Note: the PDK is modified. The flow below ran on IHP SG13G2 with a modified .lib file, in which the cells' delays, pin capacitances and power were randomly rescaled. The results are therefore not those of the original IHP SG13G2. The other PDK files (.lef, .gds, wire RC) are unchanged.

$ cat src/rtl/rga_bus_master_if.sv
`default_nettype none
// ============================================================================
// Interface : rga_bus_master_if
// Brief     : Request queue handshake plus RGA/DB register-bus signals seen
//             by the rga_bus_master initiator (master) and its peer (slave).
// Revision  : 1.0 - initial release
// ============================================================================
interface rga_bus_master_if #(
  parameter int FIFO_DEPTH = 4
);
  localparam int LW = $clog2(FIFO_DEPTH) + 1;

  logic          cck;
  logic          req_valid;
  logic          req_ready;
  logic          req_write;
  logic [7:0]    req_addr;
  logic [15:0]   req_data;
  logic [7:0]    rga;
  logic [15:0]   db_out;
  logic          db_oen;
  logic [15:0]   db_in;
  logic          rd_valid;
  logic [7:0]    rd_addr;
  logic [15:0]   rd_data;
  logic [LW-1:0] level;

  modport master (
    input  cck, req_valid, req_write, req_addr, req_data, db_in,
    output req_ready, rga, db_out, db_oen, rd_valid, rd_addr, rd_data, level
  );

  modport slave (
    output cck, req_valid, req_write, req_addr, req_data, db_in,
    input  req_ready, rga, db_out, db_oen, rd_valid, rd_addr, rd_data, level
  );
endinterface
`default_nettype wire

$ cat src/rtl/rga_bus_master.sv
`default_nettype none
// ============================================================================
// Module    : rga_bus_master
// Brief     : Queues chip-register read/write requests and issues one per CCK
//             slot on RGA[8:1]/DB[15:0]: address from the rise, write data
//             driven in the low half, read data captured at the closing rise.
//             Optional macro RGA_READBACK_EN enables bus read cycles; without
//             it reads are dropped from the queue at pop time.
// Revision  : 1.0 - initial release
// ============================================================================
module rga_bus_master #(
  parameter int         FIFO_DEPTH = 4,
  parameter logic [7:0] IDLE_RGA   = 8'hFF
) (
  input  wire logic        clk,
  input  wire logic        rst,
  rga_bus_master_if.master bus
);
  localparam int AW = $clog2(FIFO_DEPTH);
  localparam int LW = AW + 1;
  localparam logic [LW-1:0] FULL_LEVEL = LW'(FIFO_DEPTH);

  typedef enum logic [1:0] {
    S_IDLE = 2'd0,
    S_ADDR = 2'd1,
    S_DATA = 2'd2
  } state_t;

  state_t        state, state_nxt;
  logic          cck_d;
  logic          rise, fall, push;
  // Entry layout: [24] write, [23:16] addr[8:1], [15:0] data
  logic [24:0]   mem [FIFO_DEPTH];
  logic [AW-1:0] rd_ptr, wr_ptr;
  logic [LW-1:0] level, pop_cnt, cand_cnt;
  logic          cand_ok;
  logic [24:0]   cand, cur, cur_nxt;
  logic [7:0]    rga_r, rga_nxt;
  logic [15:0]   db_out_r, db_out_nxt;
  logic          db_oen_r, db_oen_nxt;

  assign rise = bus.cck & ~cck_d;
  assign fall = ~bus.cck & cck_d;
  // Ready looks at occupancy only, so a pop in the same clk never frees a slot early
  assign push = bus.req_valid & bus.req_ready;

  assign bus.req_ready = (level != FULL_LEVEL);
  assign bus.level     = level;
  assign bus.rga       = rga_r;
  assign bus.db_out    = db_out_r;
  assign bus.db_oen    = db_oen_r;

  // Queue storage write port (contents need no reset; pointers define validity)
  always_ff @(posedge clk) begin
    if (push) mem[wr_ptr] <= {bus.req_write, bus.req_addr, bus.req_data};
  end

  // Pick the entry a rise would issue and how many entries it consumes
  always_comb begin
    cand_ok  = 1'b0;
    cand     = mem[rd_ptr];
    cand_cnt = '0;
`ifdef RGA_READBACK_EN
    if (level != '0) begin
      cand_ok  = 1'b1;
      cand_cnt = LW'(1);
    end
`else
    // Reads ahead of the first write are discarded in the same pop
    cand_cnt = level;
    for (int i = FIFO_DEPTH - 1; i >= 0; i--) begin
      if ((LW'(i) < level) && mem[rd_ptr + AW'(i)][24]) begin
        cand_ok  = 1'b1;
        cand     = mem[rd_ptr + AW'(i)];
        cand_cnt = LW'(i + 1);
      end
    end
`endif
  end

`ifdef RGA_READBACK_EN
  logic        rd_valid_r, rd_valid_nxt;
  logic [7:0]  rd_addr_r, rd_addr_nxt;
  logic [15:0] rd_data_r, rd_data_nxt;

  assign bus.rd_valid = rd_valid_r;
  assign bus.rd_addr  = rd_addr_r;
  assign bus.rd_data  = rd_data_r;

  // Read-return registers: one-clk pulse with the captured address/data
  always_ff @(posedge clk) begin
    if (rst) begin
      rd_valid_r <= 1'b0;
      rd_addr_r  <= '0;
      rd_data_r  <= '0;
    end else begin
      rd_valid_r <= rd_valid_nxt;
      rd_addr_r  <= rd_addr_nxt;
      rd_data_r  <= rd_data_nxt;
    end
  end
`else
  logic unused_bits;
  assign unused_bits  = ^{bus.db_in, cur[23:16]};
  assign bus.rd_valid = 1'b0;
  assign bus.rd_addr  = '0;
  assign bus.rd_data  = '0;
`endif

  // Bus-cycle sequencing: every rise closes the current slot and opens the next
  always_comb begin
    state_nxt  = state;
    pop_cnt    = '0;
    cur_nxt    = cur;
    rga_nxt    = rga_r;
    db_out_nxt = db_out_r;
    db_oen_nxt = db_oen_r;
`ifdef RGA_READBACK_EN
    rd_valid_nxt = 1'b0;
    rd_addr_nxt  = rd_addr_r;
    rd_data_nxt  = rd_data_r;
`endif
    if (rise) begin
      // A rise in ADDR (missed fall) also closes the slot, without write drive
`ifdef RGA_READBACK_EN
      if ((state != S_IDLE) && !cur[24]) begin
        rd_valid_nxt = 1'b1;
        rd_addr_nxt  = cur[23:16];
        rd_data_nxt  = bus.db_in;
      end
`endif
      db_oen_nxt = 1'b0;
      pop_cnt    = cand_cnt;
      if (cand_ok) begin
        state_nxt = S_ADDR;
        cur_nxt   = cand;
        rga_nxt   = cand[23:16];
      end else begin
        state_nxt = S_IDLE;
        rga_nxt   = IDLE_RGA;
      end
    end else if (fall && (state == S_ADDR)) begin
      if (cur[24]) begin
        db_out_nxt = cur[15:0];
        db_oen_nxt = 1'b1;
      end
      state_nxt = S_DATA;
    end
  end

  // State, queue pointers and registered bus outputs
  always_ff @(posedge clk) begin
    if (rst) begin
      state    <= S_IDLE;
      cck_d    <= 1'b0;
      rd_ptr   <= '0;
      wr_ptr   <= '0;
      level    <= '0;
      cur      <= '0;
      rga_r    <= IDLE_RGA;
      db_out_r <= '0;
      db_oen_r <= 1'b0;
    end else begin
      state    <= state_nxt;
      cck_d    <= bus.cck;
      rd_ptr   <= rd_ptr + pop_cnt[AW-1:0];
      wr_ptr   <= wr_ptr + AW'(push);
      level    <= level + LW'(push) - pop_cnt;
      cur      <= cur_nxt;
      rga_r    <= rga_nxt;
      db_out_r <= db_out_nxt;
      db_oen_r <= db_oen_nxt;
    end
  end
endmodule
`default_nettype wire

$ cat src/flat_wrapper.sv
// flat-port wrapper written by rule: the top's interface ports become plain ports
module rga_bus_master_flat 
#(
  parameter int         FIFO_DEPTH = 4,
  parameter logic [7:0] IDLE_RGA   = 8'hFF
)
  (clk, rst, bus_cck, bus_req_valid, bus_req_write, bus_req_addr, bus_req_data, bus_db_in, bus_req_ready, bus_rga, bus_db_out, bus_db_oen, bus_rd_valid, bus_rd_addr, bus_rd_data, bus_level);
  rga_bus_master_if #(.FIFO_DEPTH(FIFO_DEPTH)) bus_i ();
  input  wire logic clk;
  input  wire logic rst;
  input wire logic [$bits(bus_i.cck)-1:0] bus_cck;
  input wire logic [$bits(bus_i.req_valid)-1:0] bus_req_valid;
  input wire logic [$bits(bus_i.req_write)-1:0] bus_req_write;
  input wire logic [$bits(bus_i.req_addr)-1:0] bus_req_addr;
  input wire logic [$bits(bus_i.req_data)-1:0] bus_req_data;
  input wire logic [$bits(bus_i.db_in)-1:0] bus_db_in;
  output wire logic [$bits(bus_i.req_ready)-1:0] bus_req_ready;
  output wire logic [$bits(bus_i.rga)-1:0] bus_rga;
  output wire logic [$bits(bus_i.db_out)-1:0] bus_db_out;
  output wire logic [$bits(bus_i.db_oen)-1:0] bus_db_oen;
  output wire logic [$bits(bus_i.rd_valid)-1:0] bus_rd_valid;
  output wire logic [$bits(bus_i.rd_addr)-1:0] bus_rd_addr;
  output wire logic [$bits(bus_i.rd_data)-1:0] bus_rd_data;
  output wire logic [$bits(bus_i.level)-1:0] bus_level;
  assign bus_i.cck = bus_cck;
  assign bus_i.req_valid = bus_req_valid;
  assign bus_i.req_write = bus_req_write;
  assign bus_i.req_addr = bus_req_addr;
  assign bus_i.req_data = bus_req_data;
  assign bus_i.db_in = bus_db_in;
  assign bus_req_ready = bus_i.req_ready;
  assign bus_rga = bus_i.rga;
  assign bus_db_out = bus_i.db_out;
  assign bus_db_oen = bus_i.db_oen;
  assign bus_rd_valid = bus_i.rd_valid;
  assign bus_rd_addr = bus_i.rd_addr;
  assign bus_rd_data = bus_i.rd_data;
  assign bus_level = bus_i.level;
  rga_bus_master #(.FIFO_DEPTH(FIFO_DEPTH), .IDLE_RGA(IDLE_RGA)) u_core (.clk(clk), .rst(rst), .bus(bus_i));
endmodule
$ cat config.mk
export PLATFORM = ihp-sg13g2
export DESIGN_NAME = rga_bus_master_flat
export DESIGN_NICKNAME = d
export VERILOG_FILES = /design/src/rtl/rga_bus_master_if.sv /design/src/rtl/rga_bus_master.sv /design/src/flat_wrapper.sv
export SDC_FILE = /design/constraint.sdc
export NUM_CORES = 1
export LEC_CHECK = 0
export ABC_AREA = 0
export BUFFER_PORTS_ARGS = -buffer_cell sg13g2_buf_2
export CAP_MARGIN = 20
export CORE_MARGIN = 22
export CORE_UTILIZATION = 55
export CTS_BUF_LIST = sg13g2_buf_2
export DETAILED_ROUTE_END_ITERATION = 8
export LIB_FILES = /design/modified/sg13g2_stdcell_typ_1p20V_25C.lib
export PLACE_DENSITY = 0.77
export SLEW_MARGIN = 20
export SYNTH_ARGS = -nofsm -noshare
export SYNTH_HDL_FRONTEND = slang
export SYNTH_SLANG_ARGS = --single-unit
$ cat constraint.sdc
create_clock -name clk -period 4.15 [get_ports clk]
set_clock_uncertainty 0.15 [all_clocks]
set_input_delay 0.415 -clock clk [delete_from_list [all_inputs] [get_ports clk]]
set_output_delay 0.415 -clock clk [all_outputs]
set_load 0.01 [all_outputs]
$ cat ihp-sg13g2_excerpts/config.mk
# Some lines of ihp-sg13g2/config.mk
# The design's config.mk overrides what is set with ?=.
export DONT_USE_CELLS += \
sg13g2_lgcp_1 \
sg13g2_sighold \
sg13g2_slgcp_1 \
sg13g2_dfrbp_2
export MIN_ROUTING_LAYER    ?= Metal2
export MAX_ROUTING_LAYER    ?= Metal5
$ cat ihp-sg13g2_excerpts/tech.lef
# Some lines of ihp-sg13g2/lef/sg13g2_tech.lef
LAYER Metal2
  TYPE ROUTING ;
  DIRECTION VERTICAL ;
  PITCH 0.48 ;
  WIDTH 0.20 ;
END Metal2
LAYER Metal3
  TYPE ROUTING ;
  DIRECTION HORIZONTAL ;
  PITCH 0.42 ;
  WIDTH 0.20 ;
END Metal3
LAYER Metal4
  TYPE ROUTING ;
  DIRECTION VERTICAL ;
  PITCH 0.48 ;
  WIDTH 0.20 ;
END Metal4
LAYER Metal5
  TYPE ROUTING ;
  DIRECTION HORIZONTAL ;
  PITCH 0.42 ;
  WIDTH 0.20 ;
END Metal5
# Some lines of ihp-sg13g2/lef/sg13g2_stdcell.lef
SITE CoreSite
  CLASS CORE ;
  SIZE 0.48 BY 3.78 ;
END CoreSite
$ cat ihp-sg13g2_excerpts/setRC.tcl
# Some lines of ihp-sg13g2/setRC.tcl
# Resistance in kohm and capacitance in pF, per um of wire. Final timing uses extracted values instead.
set_layer_rc -layer Metal2 -resistance 2.53519E-03 -capacitance 1.69121E-04
set_layer_rc -layer Metal3 -resistance 1.54329E-03 -capacitance 1.82832E-04
set_layer_rc -layer Metal4 -resistance 6.31424E-04 -capacitance 1.66454E-04
set_layer_rc -layer Metal5 -resistance 6.84051E-04 -capacitance 8.57431E-05
set_wire_rc -signal -resistance 2.07259E-03 -capacitance 1.73072E-04
set_wire_rc -clock -resistance 2.48603E-03 -capacitance 1.44812E-04
$ cat ihp-sg13g2_excerpts/modified/cells.lib
/* Modified .lib (not the original IHP SG13G2 values) */
/* An excerpt, not the whole library; the values are the modified ones that the flow read. It holds,
   for a selection of cell families, the type with the most instances after synthesis of the first
   run. Some cells of the worst setup path after synthesis of the first run are included. Delay
   tables are given for some arcs of that path, cut to the rows and columns near its slews and
   loads. Where several tables fit an arc's edges, the slowest sets its delay; tables that set no
   delay on this path are left out. The other tables are samples, cut to their first index points.
   Everything else is left out. */
/* /design/modified/sg13g2_stdcell_typ_1p20V_25C.lib (modified) */
library (sg13g2_stdcell_typ_1p20V_25C) {
  delay_model : table_lookup;
  capacitive_load_unit (1,pf);
  leakage_power_unit : "1pW";
  time_unit : "1ns";
  voltage_unit : "1V";
  input_threshold_pct_fall : 50;
  input_threshold_pct_rise : 50;
  nom_voltage : 1.2;
  output_threshold_pct_fall : 50;
  output_threshold_pct_rise : 50;
  slew_lower_threshold_pct_fall : 20;
  slew_lower_threshold_pct_rise : 20;
  slew_upper_threshold_pct_fall : 80;
  slew_upper_threshold_pct_rise : 80;
  power_lut_template (POWER_7x7ds1) {
    variable_1 : input_transition_time;
    variable_2 : total_output_net_capacitance;
  }
  lu_table_template (TIMING_DELAY_7x7ds1) {
    variable_1 : input_net_transition;
    variable_2 : total_output_net_capacitance;
  }
  power_lut_template (passive_POWER_7x1ds1) {
    variable_1 : input_transition_time;
  }
  cell (sg13g2_a21oi_1) {
    area : 9.072;
    cell_leakage_power : 165.992;
    pin (Y) {
      direction : "output";
      function : "!((A1*A2)+B1)";
      internal_power () {
        related_pin : "B1";
        rise_power (POWER_7x7ds1) {
          index_1 ("0.0186, 0.0966, 0.174");
          index_2 ("0.001, 0.0234, 0.039");
          values ( \
            "0.00207249, 0.002486, 0.00244785", \
            "0.00201756, 0.00225601, 0.0023004", \
            "0.00215988, 0.00218527, 0.00224026" \
          );
        }
      }
    }
    pin (A1) {
      direction : "input";
      capacitance : 0.00394824;
    }
    pin (A2) {
      direction : "input";
      capacitance : 0.00399483;
    }
    pin (B1) {
      direction : "input";
      capacitance : 0.00377056;
    }
  }
  cell (sg13g2_a221oi_1) {
    area : 14.5152;
    pin (Y) {
      direction : "output";
      function : "!((A1*A2)+(B1*B2)+C1)";
      timing () {
        related_pin : "B1";
        timing_sense : negative_unate;
        timing_type : combinational;
        when : "(A1 * !A2 * B2 * !C1)";
        cell_rise (TIMING_DELAY_7x7ds1) {
          index_1 ("0.0966, 0.174, 0.3294");
          index_2 ("0.001, 0.0234");
          values ( \
            "0.141642, 0.378102", \
            "0.16424, 0.408224", \
            "0.197128, 0.466645" \
          );
        }
      }
    }
    pin (A1) {
      direction : "input";
      capacitance : 0.00388618;
    }
    pin (A2) {
      direction : "input";
      capacitance : 0.00393324;
    }
    pin (B1) {
      direction : "input";
      capacitance : 0.00383113;
    }
    pin (B2) {
      direction : "input";
      capacitance : 0.00395697;
    }
    pin (C1) {
      direction : "input";
      capacitance : 0.00374123;
    }
  }
  cell (sg13g2_and2_1) {
    area : 9.072;
    cell_leakage_power : 112.84;
    pin (X) {
      direction : "output";
      function : "(A*B)";
      timing () {
        related_pin : "A";
        timing_sense : positive_unate;
        timing_type : combinational;
        cell_rise (TIMING_DELAY_7x7ds1) {
          index_1 ("0.0186, 0.0966, 0.174");
          index_2 ("0.001, 0.0234");
          values ( \
            "0.0649715, 0.13238", \
            "0.0965175, 0.16488", \
            "0.117219, 0.186391" \
          );
        }
      }
    }
    pin (A) {
      direction : "input";
      capacitance : 0.00322905;
    }
    pin (B) {
      direction : "input";
      capacitance : 0.00322087;
    }
  }
  cell (sg13g2_buf_1) {
    area : 7.2576;
    cell_leakage_power : 168.785;
    pin (X) {
      direction : "output";
      function : "A";
    }
    pin (A) {
      direction : "input";
      capacitance : 0.00334982;
    }
  }
  cell (sg13g2_buf_16) {
    area : 45.36;
    pin (X) {
      direction : "output";
      function : "A";
      timing () {
        related_pin : "A";
        timing_sense : positive_unate;
        timing_type : combinational;
        cell_rise (TIMING_DELAY_7x7ds1) {
          index_1 ("0.0186, 0.0966");
          index_2 ("0.001, 0.3744");
          values ( \
            "0.0727605, 0.168925", \
            "0.121693, 0.219409" \
          );
        }
      }
    }
    pin (A) {
      direction : "input";
      capacitance : 0.0252339;
    }
  }
  cell (sg13g2_dfrbpq_1) {
    area : 48.9888;
    cell_leakage_power : 576.883;
    pin (Q) {
      direction : "output";
      function : "IQ";
      timing () {
        related_pin : "CLK";
        timing_sense : non_unate;
        timing_type : rising_edge;
        cell_rise (TIMING_DELAY_7x7ds1) {
          index_1 ("0.0186, 0.0966, 0.174");
          index_2 ("0.001, 0.0234, 0.039");
          values ( \
            "0.176633, 0.250358, 0.299305", \
            "0.219088, 0.293463, 0.342541", \
            "0.248094, 0.322332, 0.371398" \
          );
        }
      }
    }
    pin (CLK) {
      direction : "input";
      capacitance : 0.00271429;
      internal_power () {
        rise_power (passive_POWER_7x1ds1) {
          index_1 ("0.0186, 0.0966");
          values ( \
            "0.00762229, 0.00735574" \
          );
        }
      }
    }
    pin (D) {
      direction : "input";
      capacitance : 0.00139123;
    }
    pin (RESET_B) {
      direction : "input";
      capacitance : 0.00498493;
    }
    ff (IQ,IQN) {
      clear : "RESET_B'";
      clocked_on : "CLK";
      next_state : "D";
    }
  }
  cell (sg13g2_inv_1) {
    area : 5.4432;
    cell_leakage_power : 52.9227;
    pin (Y) {
      direction : "output";
      function : "!(A)";
      timing () {
        related_pin : "A";
        timing_sense : negative_unate;
        timing_type : combinational;
        cell_rise (TIMING_DELAY_7x7ds1) {
          index_1 ("0.0186, 0.0966, 0.174");
          index_2 ("0.001, 0.0234");
          values ( \
            "0.0207703, 0.0857459", \
            "0.0402317, 0.128653", \
            "0.0499539, 0.16264" \
          );
        }
      }
    }
    pin (A) {
      direction : "input";
      capacitance : 0.00341227;
    }
  }
  cell (sg13g2_mux2_1) {
    area : 18.144;
    cell_leakage_power : 352.265;
    pin (X) {
      direction : "output";
      function : "(!S*A0)+(S*A1)";
      timing () {
        related_pin : "S";
        timing_sense : negative_unate;
        timing_type : combinational;
        when : "(A0 * !A1)";
        cell_fall (TIMING_DELAY_7x7ds1) {
          index_1 ("0.0186, 0.0966, 0.174");
          index_2 ("0.001, 0.0234");
          values ( \
            "0.1095, 0.1617", \
            "0.135874, 0.188018", \
            "0.15268, 0.204731" \
          );
        }
      }
      internal_power () {
        related_pin : "S";
        rise_power (POWER_7x7ds1) {
          index_1 ("0.0186, 0.0966");
          index_2 ("0.001, 0.0234, 0.039");
          values ( \
            "0.00453838, 0.00472868, 0.00474243", \
            "0.00449272, 0.00467336, 0.00470256" \
          );
        }
      }
    }
    pin (A0) {
      direction : "input";
      capacitance : 0.00297519;
    }
    pin (A1) {
      direction : "input";
      capacitance : 0.00308653;
    }
    pin (S) {
      direction : "input";
      capacitance : 0.00540383;
    }
  }
  cell (sg13g2_nand2_1) {
    area : 7.2576;
    cell_leakage_power : 77.1833;
    pin (Y) {
      direction : "output";
      function : "!(A*B)";
    }
    pin (A) {
      direction : "input";
      capacitance : 0.00352083;
    }
    pin (B) {
      direction : "input";
      capacitance : 0.00363331;
    }
  }
  cell (sg13g2_nand2_2) {
    area : 10.8864;
    pin (Y) {
      direction : "output";
      function : "!(A*B)";
      timing () {
        related_pin : "B";
        timing_sense : negative_unate;
        timing_type : combinational;
        cell_rise (TIMING_DELAY_7x7ds1) {
          index_1 ("0.0186, 0.0966");
          index_2 ("0.001, 0.0468");
          values ( \
            "0.0255972, 0.0939377", \
            "0.0507236, 0.138844" \
          );
        }
      }
    }
    pin (A) {
      direction : "input";
      capacitance : 0.00682178;
    }
    pin (B) {
      direction : "input";
      capacitance : 0.00697002;
    }
  }
  cell (sg13g2_nor2_1) {
    area : 7.2576;
    cell_leakage_power : 111.117;
    pin (Y) {
      direction : "output";
      function : "!(A+B)";
    }
    pin (A) {
      direction : "input";
      capacitance : 0.00310149;
    }
    pin (B) {
      direction : "input";
      capacitance : 0.00297744;
    }
  }
  cell (sg13g2_nor2_2) {
    area : 10.8864;
    pin (Y) {
      direction : "output";
      function : "!(A+B)";
      timing () {
        related_pin : "B";
        timing_sense : negative_unate;
        timing_type : combinational;
        cell_fall (TIMING_DELAY_7x7ds1) {
          index_1 ("0.0186, 0.0966, 0.174");
          index_2 ("0.001, 0.0234");
          values ( \
            "0.0199547, 0.0480865", \
            "0.0390196, 0.0879203", \
            "0.0490676, 0.113993" \
          );
        }
      }
    }
    pin (A) {
      direction : "input";
      capacitance : 0.00591939;
    }
    pin (B) {
      direction : "input";
      capacitance : 0.00571641;
    }
  }
  cell (sg13g2_o21ai_1) {
    area : 9.072;
    cell_leakage_power : 120.308;
    pin (Y) {
      direction : "output";
      function : "!((A1+A2)*B1)";
      timing () {
        related_pin : "A2";
        timing_sense : negative_unate;
        timing_type : combinational;
        cell_rise (TIMING_DELAY_7x7ds1) {
          index_1 ("0.0186, 0.0966");
          index_2 ("0.001, 0.0234");
          values ( \
            "0.0771986, 0.2856", \
            "0.116025, 0.332629" \
          );
        }
      }
    }
    pin (A1) {
      direction : "input";
      capacitance : 0.00492246;
    }
    pin (A2) {
      direction : "input";
      capacitance : 0.00487728;
    }
    pin (B1) {
      direction : "input";
      capacitance : 0.00468606;
    }
  }
  cell (sg13g2_or2_1) {
    area : 9.072;
    cell_leakage_power : 87.3202;
    pin (X) {
      direction : "output";
      function : "(A+B)";
      timing () {
        related_pin : "A";
        timing_sense : positive_unate;
        timing_type : combinational;
        cell_rise (TIMING_DELAY_7x7ds1) {
          index_1 ("0.0186, 0.0966");
          index_2 ("0.001, 0.0234, 0.039");
          values ( \
            "0.0450934, 0.0978728, 0.132619", \
            "0.0748243, 0.128022, 0.162811" \
          );
        }
      }
    }
    pin (A) {
      direction : "input";
      capacitance : 0.00367844;
    }
    pin (B) {
      direction : "input";
      capacitance : 0.00342271;
    }
  }
  cell (sg13g2_tiehi) {
    area : 7.2576;
    cell_leakage_power : 52.2595;
    pin (L_HI) {
      direction : "output";
      function : "1";
    }
  }
  cell (sg13g2_xnor2_1) {
    area : 14.5152;
    cell_leakage_power : 169.447;
    pin (Y) {
      direction : "output";
      function : "!(A^B)";
      timing () {
        related_pin : "A";
        timing_sense : non_unate;
        timing_type : combinational;
        cell_rise (TIMING_DELAY_7x7ds1) {
          index_1 ("0.0186, 0.0966, 0.174");
          index_2 ("0.001, 0.0234, 0.039");
          values ( \
            "0.0679951, 0.233019, 0.345434", \
            "0.102422, 0.273229, 0.386099", \
            "0.123809, 0.307959, 0.421804" \
          );
        }
      }
    }
    pin (A) {
      direction : "input";
      capacitance : 0.00680237;
    }
    pin (B) {
      direction : "input";
      capacitance : 0.00615686;
    }
  }
}
The following results are with the modified .lib, not the original.
# Use of the excerpt's cells after synthesis of the first run
# synth_cell_usage
cell_type	n	area_um2
dfrbpq_1	152	7446.3
mux2_1	108	1959.6
a21oi_1	63	571.5
nor2_1	49	355.6
buf_1	47	341.1
nand2_1	44	319.3
o21ai_1	43	390.1
a221oi_1	18	261.3
and2_1	12	108.9
inv_1	8	43.5
xnor2_1	6	87.1
nor2_2	2	21.8
or2_1	2	18.1
buf_16	1	45.4
nand2_2	1	10.9
tiehi	1	7.3
other types (16)	212	4878.9
total	769	16866.6

# Worst setup path after synthesis of the first run, arc by arc
# No wires, ideal clock.
# synth_launch
kind	reg-to-reg
launch_clk_at_ns	0.0000
# synth_arcs
cell_type	pins	edges	input_slew_ns	fanout	load_cap_pF	arc_delay_ns
dfrbpq_1	CLK to Q	rise to rise	0.0000	1	0.0129	0.2056
buf_8	A to X	rise to rise	0.0710	4	0.0420	0.1267
buf_16	A to X	rise to rise	0.0472	10	0.0603	0.1061
mux4_1	S0 to X	rise to fall	0.0391	2	0.0103	0.1887
nand2_2	B to Y	fall to rise	0.0480	5	0.0223	0.0703
nor2_2	B to Y	rise to fall	0.0652	1	0.0052	0.0390
buf_4	A to X	fall to fall	0.0322	7	0.0294	0.1154
o21ai_1	A2 to Y	fall to rise	0.0487	1	0.0038	0.1187
nand4_1	D to Y	rise to fall	0.1033	2	0.0100	0.1904
a221oi_1	B1 to Y	fall to rise	0.1544	1	0.0054	0.2066
mux2_1	S to X	rise to fall	0.1600	1	0.0014	0.1506
# synth_path_end
arrival_time_ns	1.5180
required_ns	3.8650
slack_ns	2.3470

The following results are with the modified .lib, not the original.
==> results of run 1 <==
[power groups by stage]
stage                     Combinational (W)  Sequential, W  Clock (W)
after detailed placement            0.00138        0.00221          0
after global placement              0.00134        0.00218          0
after CTS                           0.00140        0.00218   0.000549
after floorplan                     0.00119        0.00208          0
after global routing                0.00154        0.00224   0.000613
final                               0.00141        0.00219   0.000539
[cell families (layout without fill, tap and decap cells)]
group,count (synthesis),after routing,synth area share
xor gates and xnor gates,7,7,0.006024
DFF,152,152,0.4415
buffers and inverters,108,236,0.06304
and+or+nand+nor,169,169,0.08240
AOI/OAI and AO/OA,128,128,0.07541
muxes,203,203,0.3308
other,2,177,0.0008606
[timing repair]
item / CTS / global route
resized for setup: 0 / 0
hold buffers: 28 / 0
setup endpoints to repair: 0 / 0
endpoints found under the hold margin: 107 / 0
[critical path, cell delays in order, from the launching register on]
cell      delay, ps
dfrbpq_1        380
buf_1           360
mux4_1          260
nand2_1         160
nand3_1         180
nor2_1           90
nor2_2          170
buf_1           270
buf_1           300
o21ai_1         160
a21oi_1         120
[cell type report]
class | count | area share
multi-input cells | 507 | 0.4343
flip-flops and latches | 152 | 0.3877
repair buffers | 171 | 0.08341
tie cells | 177 | 0.06688
clock buffers | 49 | 0.02314
clock inverters | 8 | 0.002267
inverters | 8 | 0.002267
[final timing paths]
path / startpoint / end / slack [ps] / cells past startpoint
worst max-delay path: u_core.rd_ptr[0] / u_core.cur[6] / 1370 / 10
worst min-delay path: u_core.mem[0][15] / u_core.mem[0][15] / 200 / 1
worst max register to register: u_core.rd_ptr[0] / u_core.cur[6] / 1370 / 10
worst min register to register: u_core.mem[0][15] / u_core.mem[0][15] / 200 / 1
[flip-flops by register name (all words and copies together), names as in the netlist]
signal and count:
u_core.wr_ptr 2, u_core.bus.db_out 16, u_core.cck_d 1, u_core.bus.level 3, u_core.rd_ptr 2, u_core.bus.db_oen 1, u_core.state 2, u_core.mem 100
u_core.cur 17, u_core.bus.rga 8
[through the flow]
| step | hold slack (ps) | setup WS [ps] |
|---|---|---|
| floorplan | 162.4 | 2347 |
| global placement | 178.5 | 1454 |
| detailed placement | 184.0 | 1405 |
| CTS | 206.7 | 1349 |
| global route | 204.2 | 1150 |
| finish | 204.1 | 1374 |
[layer usage]
layer / track usage / up-vias
Metal1: - / 3500
Metal2: 0.2023 / 3034
Metal3: 0.1319 / 99
Metal4: 0.0001853 / 0
Metal5: 0 / -
[cell usage in the layout, fill, tap and decap left out, drive strengths merged, types with 6 or more instances in the layout]
cell         Yosys  final
buf            100    192
nand2           45     45
a221oi          18     18
dfrbpq         152    152
o21ai           43     43
inv              8     16
dlygate4sd3      0     28
and2            12     12
mux4            95     95
nor2b            7      7
tiehi            1    152
tielo            1     25
mux2           108    108
xnor2            6      6
nor3            35     35
nand3            7      7
a21oi           63     63
nor2            51     51
[cells in the mapped netlist]
library cell / number / area [um^2]
a21o_1: 3 / 38.10
a21oi_1: 63 / 571.5
a221oi_1: 18 / 261.3
a22oi_1: 1 / 10.85
and2_1: 12 / 108.9
and3_1: 1 / 12.70
and4_1: 1 / 14.52
buf_1: 47 / 341.1
buf_16: 1 / 45.36
buf_2: 34 / 308.4
buf_4: 11 / 159.7
buf_8: 7 / 165.1
dfrbpq_1: 152 / 7446
inv_1: 8 / 43.55
mux2_1: 108 / 1960
mux4_1: 95 / 3620
nand2_1: 44 / 319.3
nand2_2: 1 / 10.89
nand2b_1: 3 / 27.22
nand3_1: 7 / 63.50
nand3b_1: 1 / 12.70
nand4_1: 4 / 43.55
nor2_1: 49 / 355.6
nor2_2: 2 / 21.77
nor2b_1: 7 / 63.50
nor3_1: 35 / 317.5
o21ai_1: 43 / 390.1
or2_1: 2 / 18.14
tiehi: 1 / 7.258
tielo: 1 / 7.258
xnor2_1: 6 / 87.09
xor2_1: 1 / 14.52
==> results.md, run 1 <==
- Final HPWL DP: between 20000 and 25000 um
- Status: complete, but fails checks
- Design Power: about 0.0041 W
- Residual DRC count: 0
- Peak supply drop: 0.004643 V
- Synth unique cells: 32
- Max clock buf depth: 3
- Internal: ~0.0026 W
- CTS Buf Count: 49
- Antenna violations before repair: 0
- CP Data Required Time: between 4000 and 5000 ps
- Drt first pass iters: 4
- Final non-filler cell total: around 1100
- Pin count of the biggest net entering global routing: 17
- CP Launch Type: register
- Minimum clock period: roughly 2800 ps
- Relative slew margins: 0.6083
- Vias in the first global route: between 6000 and 7000
- Clock share of power: 0.130
- Failing checks: max-fanout violations
- Worst skew pair latency: 680 ps
- Post-layout util: 0.6322
- Vias/cell: approximately 6.2
- # rows: 46
- Chip height: roughly 220 um
- Area occupied by multi-input gates: approximately 8300 um^2
- Total number of vias: around 6600
- Seq pwr share: 0.529
- Area Overhead vs Synth: 13.88%
- Worst Path Arrival: 3130 ps
- Inst Count DP: 987
- Worst-Margin Slew: slightly below 1000 ps
- Die X: around 220 um
- Max Cap Viol: 0
- Cells after synthesis: between 700 and 800
- TritonCTS clock tree: done
- Wire per inst: approximately 27 um
- Port bufs: 57
- Die area: just under 50000 um^2
- H-tree levels: 5
- GPL Wtd Cong: 0.5615
- RSZ-0062 raised after global routing: false
- CP Max Fanout: 8
- Power per standard cell area: around 220 nW/um^2
- Clk slew on worst S/H paths: 90 ps
- Final Setup Violations: 0
- Sequential standard cell area: approximately 7400 um^2
- Sequential element share of the synthesized area: 0.4415
- Tot GR Track Use: 0.08171
- First-pass GRT wire length: 46050 um
- Share of cells above drive strength 1: 0.1035
- Starting Density: 0.5552
- DR WL Metal3: around 13000 um
- Pins Over Slew Limit: 0
- Max-fanout violation count: 1
- Syn avg cell area: ~22 um^2
- Syn. warnings: 1
- I/O Pins: a little under 100
- Filler Cells Inserted: ~1500
- Root buf cell: buf_2
- Final ANT Viol Nets: 0
- Synthesized cell area: around 17000 um^2
- Design area: slightly below 20000 um^2
- Max Used Layer: Metal4
- Layout Nets: approximately 1100
- Grt ovf: 0
- Flop and latch count out of synthesis: 152
- Comb pwr share: 0.341
- Setup TNS: 0 ps
- Sw Ratio: 0.3750
- Sw Pwr: 0.001551 W
- Clock net sink count: approximately 150
- DR WL Metal4: roughly 450 um
- N_diodes: 0
- Area after DPL: 18260 um^2
- F_max: about 0.36 GHz
- Core Footprint: 30380 um^2
- Total Wirelength: 29360 um
- First DRT Iteration DRCs: between 300 and 400
- Hold Vio Cnt, Final: 0
- Setup CP Type: reg2reg
- Endpoint class of the critical path: register
- Post-CTS setup buffer count: 0
- Routed length on Metal2: roughly 16000 um
- P_leak: a little over 800 nW
- Kind of path behind the tightest hold check: reg2reg
- # Taps: 0
- Fin crit share: 0.6689
No activity file was read; power rests on OpenSTA's default activity.
==> run 2, diff against run 1 <==
Clock period 4.15 ns to 2.9 ns, I/O delays scaled along.
The following results are with the modified .lib, not the original.
==> results.md, run 2 (synthesis gave the netlist of run 1 again) <==
- Status: complete, but fails checks
- Failing checks: max-fanout violations
- Fin crit share: 0.8273
- Starting Density: 0.5552
- Design Power: 0.005935 W
- Endpoint class of the critical path: register
- Vias in the first global route: 6961
- I/O Pins: 99
- Area Overhead vs Synth: 14.60%
- First-pass GRT wire length: 46610 um
- Vias/cell: around 6.1
- CP Data Required Time: 3260 ps
- Pins Over Slew Limit: 0
- Post-CTS setup buffer count: 0
- Worst Path Arrival: 2760 ps
- Filler Cells Inserted: approximately 1500
- Clock net sink count: around 150
- # rows: 46
- CP Max Fanout: 8
- Residual DRC count: 0
- Core Footprint: slightly above 30000 um^2
- Pin count of the biggest net entering global routing: 17
- RSZ-0062 raised after global routing: false
- Minimum clock period: 2399 ps
- CTS Buf Count: between 40 and 50
- GPL Wtd Cong: 0.5611
- Wire per inst: about 27 um
- Root buf cell: buf_2
- Post-CTS resize count: 0
- TritonCTS clock tree: done
- Clk slew on worst S/H paths: roughly 80 ps
- Max-fanout violation count: 1
- Kind of path behind the tightest hold check: in2reg
- Final ANT Viol Nets: 0
- Power per standard cell area: 307.0 nW/um^2
- Final Setup Violations: 0
- Tot GR Track Use: 0.08292
- Setup TNS: 0 ps
- Share of cells above drive strength 1: 0.1098
- Inst Count DP: approximately 1000
- Final HPWL DP: approximately 22000 um
- Layout Nets: between 1000 and 1500
- Worst skew pair latency: roughly 670 ps
- Total number of vias: approximately 6600
- CTS Hold Bufs: 29
- Port bufs: 57
- Max clock buf depth: 3
- Final non-filler cell total: roughly 1100
- Peak supply drop: around 0.01 V
- F_max: about 0.42 GHz
- Max reg flops: 100
- Max Cap Viol: 0
- Grt ovf: 0
- First DRT Iteration DRCs: about 300
- H-tree levels: 5
- Total Wirelength: around 29000 um
- P_leak: 803.8 nW
- # Taps: 0
- Commonest non-fill, non-tap cells in the layout: dfrbpq_1 (152), tiehi (152), buf_2 (114)
- Worst-Margin Slew: a little over 700 ps
- Hold Vio Cnt, Final: 0
- Antenna violations before repair: 0
- CP Launch Type: register
- Die area: 48010 um^2
- Drt first pass iters: 4
- N_diodes: 0
- Chip height: 219.1 um
- Die X: roughly 220 um
- Relative slew margins: 0.7141
- Top reg by flops: u_core.mem
- Setup CP Type: reg2reg
## run 2: cell count changes in the layout (fill, tap and decap cells not counted)
cell,change
buf_1,+3
buf_2,+6
buf_4,+2
dlygate4sd3_1,+1
## run 2: final timing paths
path                                          end  depth (start not counted)              start  slack (ps)
worst max-delay path            u_core.bus.rga[0]                          8   u_core.rd_ptr[0]         500
worst min-delay path               u_core.cur[24]                          3                rst         150
worst max register to register  u_core.bus.rga[0]                          8   u_core.rd_ptr[0]         500
worst min register to register  u_core.mem[2][15]                          1  u_core.mem[2][15]         210
## run 2: final cells by class
cell class | count | area, um^2 | area share
multi-input combinational | 507 | 8343 | 0.4316
sequential | 152 | 7446 | 0.3852
timing repair buffer | 183 | 1724 | 0.08918
tie | 177 | 1285 | 0.06646
clock buffer | 49 | 444.5 | 0.02300
clock inverter | 8 | 43.55 | 0.002253
inverter | 8 | 43.55 | 0.002253
## run 2: report_power, final
part	total (W)	internal, W	switching, W
logic	0.00203	0.000901	0.00113
clock network	0.000769	0.000231	0.000537
registers	0.00313	0.00258	0.000555
total	0.00593	0.00371	0.00222
## run 2: through the flow
step           worst slack [ps]  hold slack, ps  instance area [um^2]    util
2_1_floorplan              1097           162.4                 18140       -
3_3_place_gp              540.9           174.5                 18370  0.6046
3_5_place_dp              519.0           187.1                 18370  0.6046
4_1_cts                   492.1           120.9                 19330  0.6362
5_1_grt                   332.7           54.16                 19330  0.6362
6_report                  500.9           154.0                 19330  0.6362
## run 2: layer usage
layer	global-route usage	wire (um)
Metal2	0.2076	15180
Metal3	0.1322	13390
Metal4	0	869
Metal5	0	35
## run 2: critical path: stages (launching register included)
cell and delay (ps):
dfrbpq_1 380, buf_2 300, buf_1 320, buf_1 490
mux4_1 270, nor2_1 60, nor3_1 50, nor3_1 120
o21ai_1 130
==> run 3, diff against run 2 <==
Clock period 2.9 ns to 2.4 ns, I/O delays scaled along.
The following results are with the modified .lib, not the original.
==> results.md, run 3 (synthesis gave the netlist of run 1 again) <==
- Hold WS: around 140 ps
- First DRT Iteration DRCs: ~350
- Hold Vio Cnt, Final: 0
- Worst-Margin Slew: 632.1 ps
- N_diodes: 0
- CP max stage cell: dfrbpq_1
- Tot GR Track Use: 0.08320
- CP bufs+invs: 3
- Setup CP Type: reg2reg
- Max stage delay on crit path: between 300 and 400 ps
- Final worst slack: about 190 ps
- Top delay family on crit path: buffers and inverters
- Final HPWL DP: around 22000 um
- Peak supply drop: around 0.0035 V
- Commonest non-fill, non-tap cell in the layout: tiehi
- Grt ovf: 0
- Vias/cell: about 6
- I/O Pins: a little under 100
- Cells along the critical path: buf_2 > buf_8 > buf_1 > mux4_1 > a221oi_1 > nor3_1 > a21oi_1 > a21oi_1
- DR WL Metal4: roughly 680 um
- Final ANT Viol Nets: 0
- # Taps: 0
- Clk slew on worst S/H paths: around 80 ps
- Design area: 19400 um^2
- Area Overhead vs Synth: 15.02%
- Max clock buf depth: 3
- F_max: 0.4531 GHz
- Max reg flops: 100
- Filler Cells Inserted: 1440
- Post-CTS setup buffer count: 0
- Share of cells above drive strength 1: 0.1244
- Commonest non-fill, non-tap cells in the layout: tiehi (152), dfrbpq_1 (151), buf_2 (126)
- CP Launch Type: register
- CP Max Fanout: 8
- Pin count of the biggest net entering global routing: 17
- Drt first pass iters: 4
- Routed length on Metal2: around 15000 um
- Worst Path Arrival: around 2600 ps
- # rows: 46
- Pins Over Slew Limit: 0
- GPL Wtd Cong: between 0.5 and 0.6
- Relative slew margins: 0.7479
- P_leak: 812.6 nW
- Die area: around 48000 um^2
- Vias in the first global route: ~7000
- Status: complete, but fails checks
- Chip height: 219.1 um
- Clock net sink count: 152
- Layout Nets: between 1000 and 1500
- Die X: ~220 um
- Most Frequent Cell on Critical Path: a21oi_1
- Kind of path behind the tightest hold check: in2reg
- Minimum clock period: between 2000 and 2500 ps
- Failing checks: max-fanout violations
- Core Footprint: a little over 30000 um^2
- Final Setup Violations: 0
- RSZ-0062 raised after global routing: false
- Setup TNS: 0 ps
- TritonCTS clock tree: done
- Total Wirelength: between 20000 and 30000 um
- Port bufs: 57
- DR WL Metal3: about 14000 um
- Worst skew pair latency: approximately 670 ps
- Endpoint class of the critical path: register
- CTS Buf Count: between 40 and 50
- Root buf cell: buf_2
- Residual DRC count: 0
- Max Cap Viol: 0
- Fin crit share: 0.9196
- Area after DPL: about 18000 um^2
- H-tree levels: 5
- Top reg by flops: u_core.mem
- Antenna violations before repair: 0
- Max-fanout violation count: 1
- First-pass GRT wire length: about 47000 um
- Power per standard cell area: 371.8 nW/um^2
- CP Data Required Time: between 2000 and 3000 ps
- Wire per inst: 27.37 um
- Place WS: between 150 and 200 ps
- Total number of vias: 6624
- Starting Density: 0.5552
run 3: path summary, 6_finish.rpt:
path,start,end,slack [ps],cells after the start
max,u_core.rd_ptr[1],u_core.cur[8],190,8
min,bus_req_data[8],u_core.mem[0][8],140,3
max reg2reg,u_core.rd_ptr[1],u_core.cur[8],190,8
min reg2reg,u_core.mem[1][15],u_core.mem[1][15],200,1
run 3: per-layer routing:
layer / share of wire / track usage / up-vias
Metal5: 0.00020 / 0 / -
Metal1: - / - / 3525
Metal3: 0.46 / 0.1364 / 101
Metal4: 0.023 / 0 / 2
Metal2: 0.52 / 0.2034 / 2996
run 3: timing repair:
action / CTS / global route
hold buffers: 28 / 0
resized for setup: 0 / 3
endpoints found under the setup margin: 0 / 9
hold endpoints to repair: 120 / 0
run 3: final cells by class:
cell class | count | area [um^2] | share of cell area
sequential | 152 | 7448 | 0.3839
clock inverter | 8 | 43.55 | 0.002245
multi-input combinational | 507 | 8343 | 0.4300
clock buffer | 49 | 444.5 | 0.02291
inverter | 8 | 43.55 | 0.002245
tie | 177 | 1285 | 0.06622
timing repair buffer | 184 | 1793 | 0.09241
run 3: where the power goes:
group / switching (W) / internal (W)
clock: 0.000660 / 0.000279
combinational: 0.00138 / 0.00111
sequential: 0.000668 / 0.00311
total: 0.00271 / 0.00450
run 3: worst reg2reg max path, stage by stage, from the launching register on:
cell and delay [ps]:
dfrbpq_1 380, buf_2 310, buf_8 190, buf_1 260
mux4_1 240, a221oi_1 220, nor3_1 80, a21oi_1 130
a21oi_1 110
run 3: through the flow:
stage,cells,total power (W),util
6_report,1085,0.007213,0.6386
5_1_grt,1085,0.007674,0.6386
4_1_cts,1085,0.007210,0.6384
3_5_place_dp,1000,0.006270,0.6073
3_3_place_gp,1000,0.006174,0.6073
2_1_floorplan,944,0.005650,-
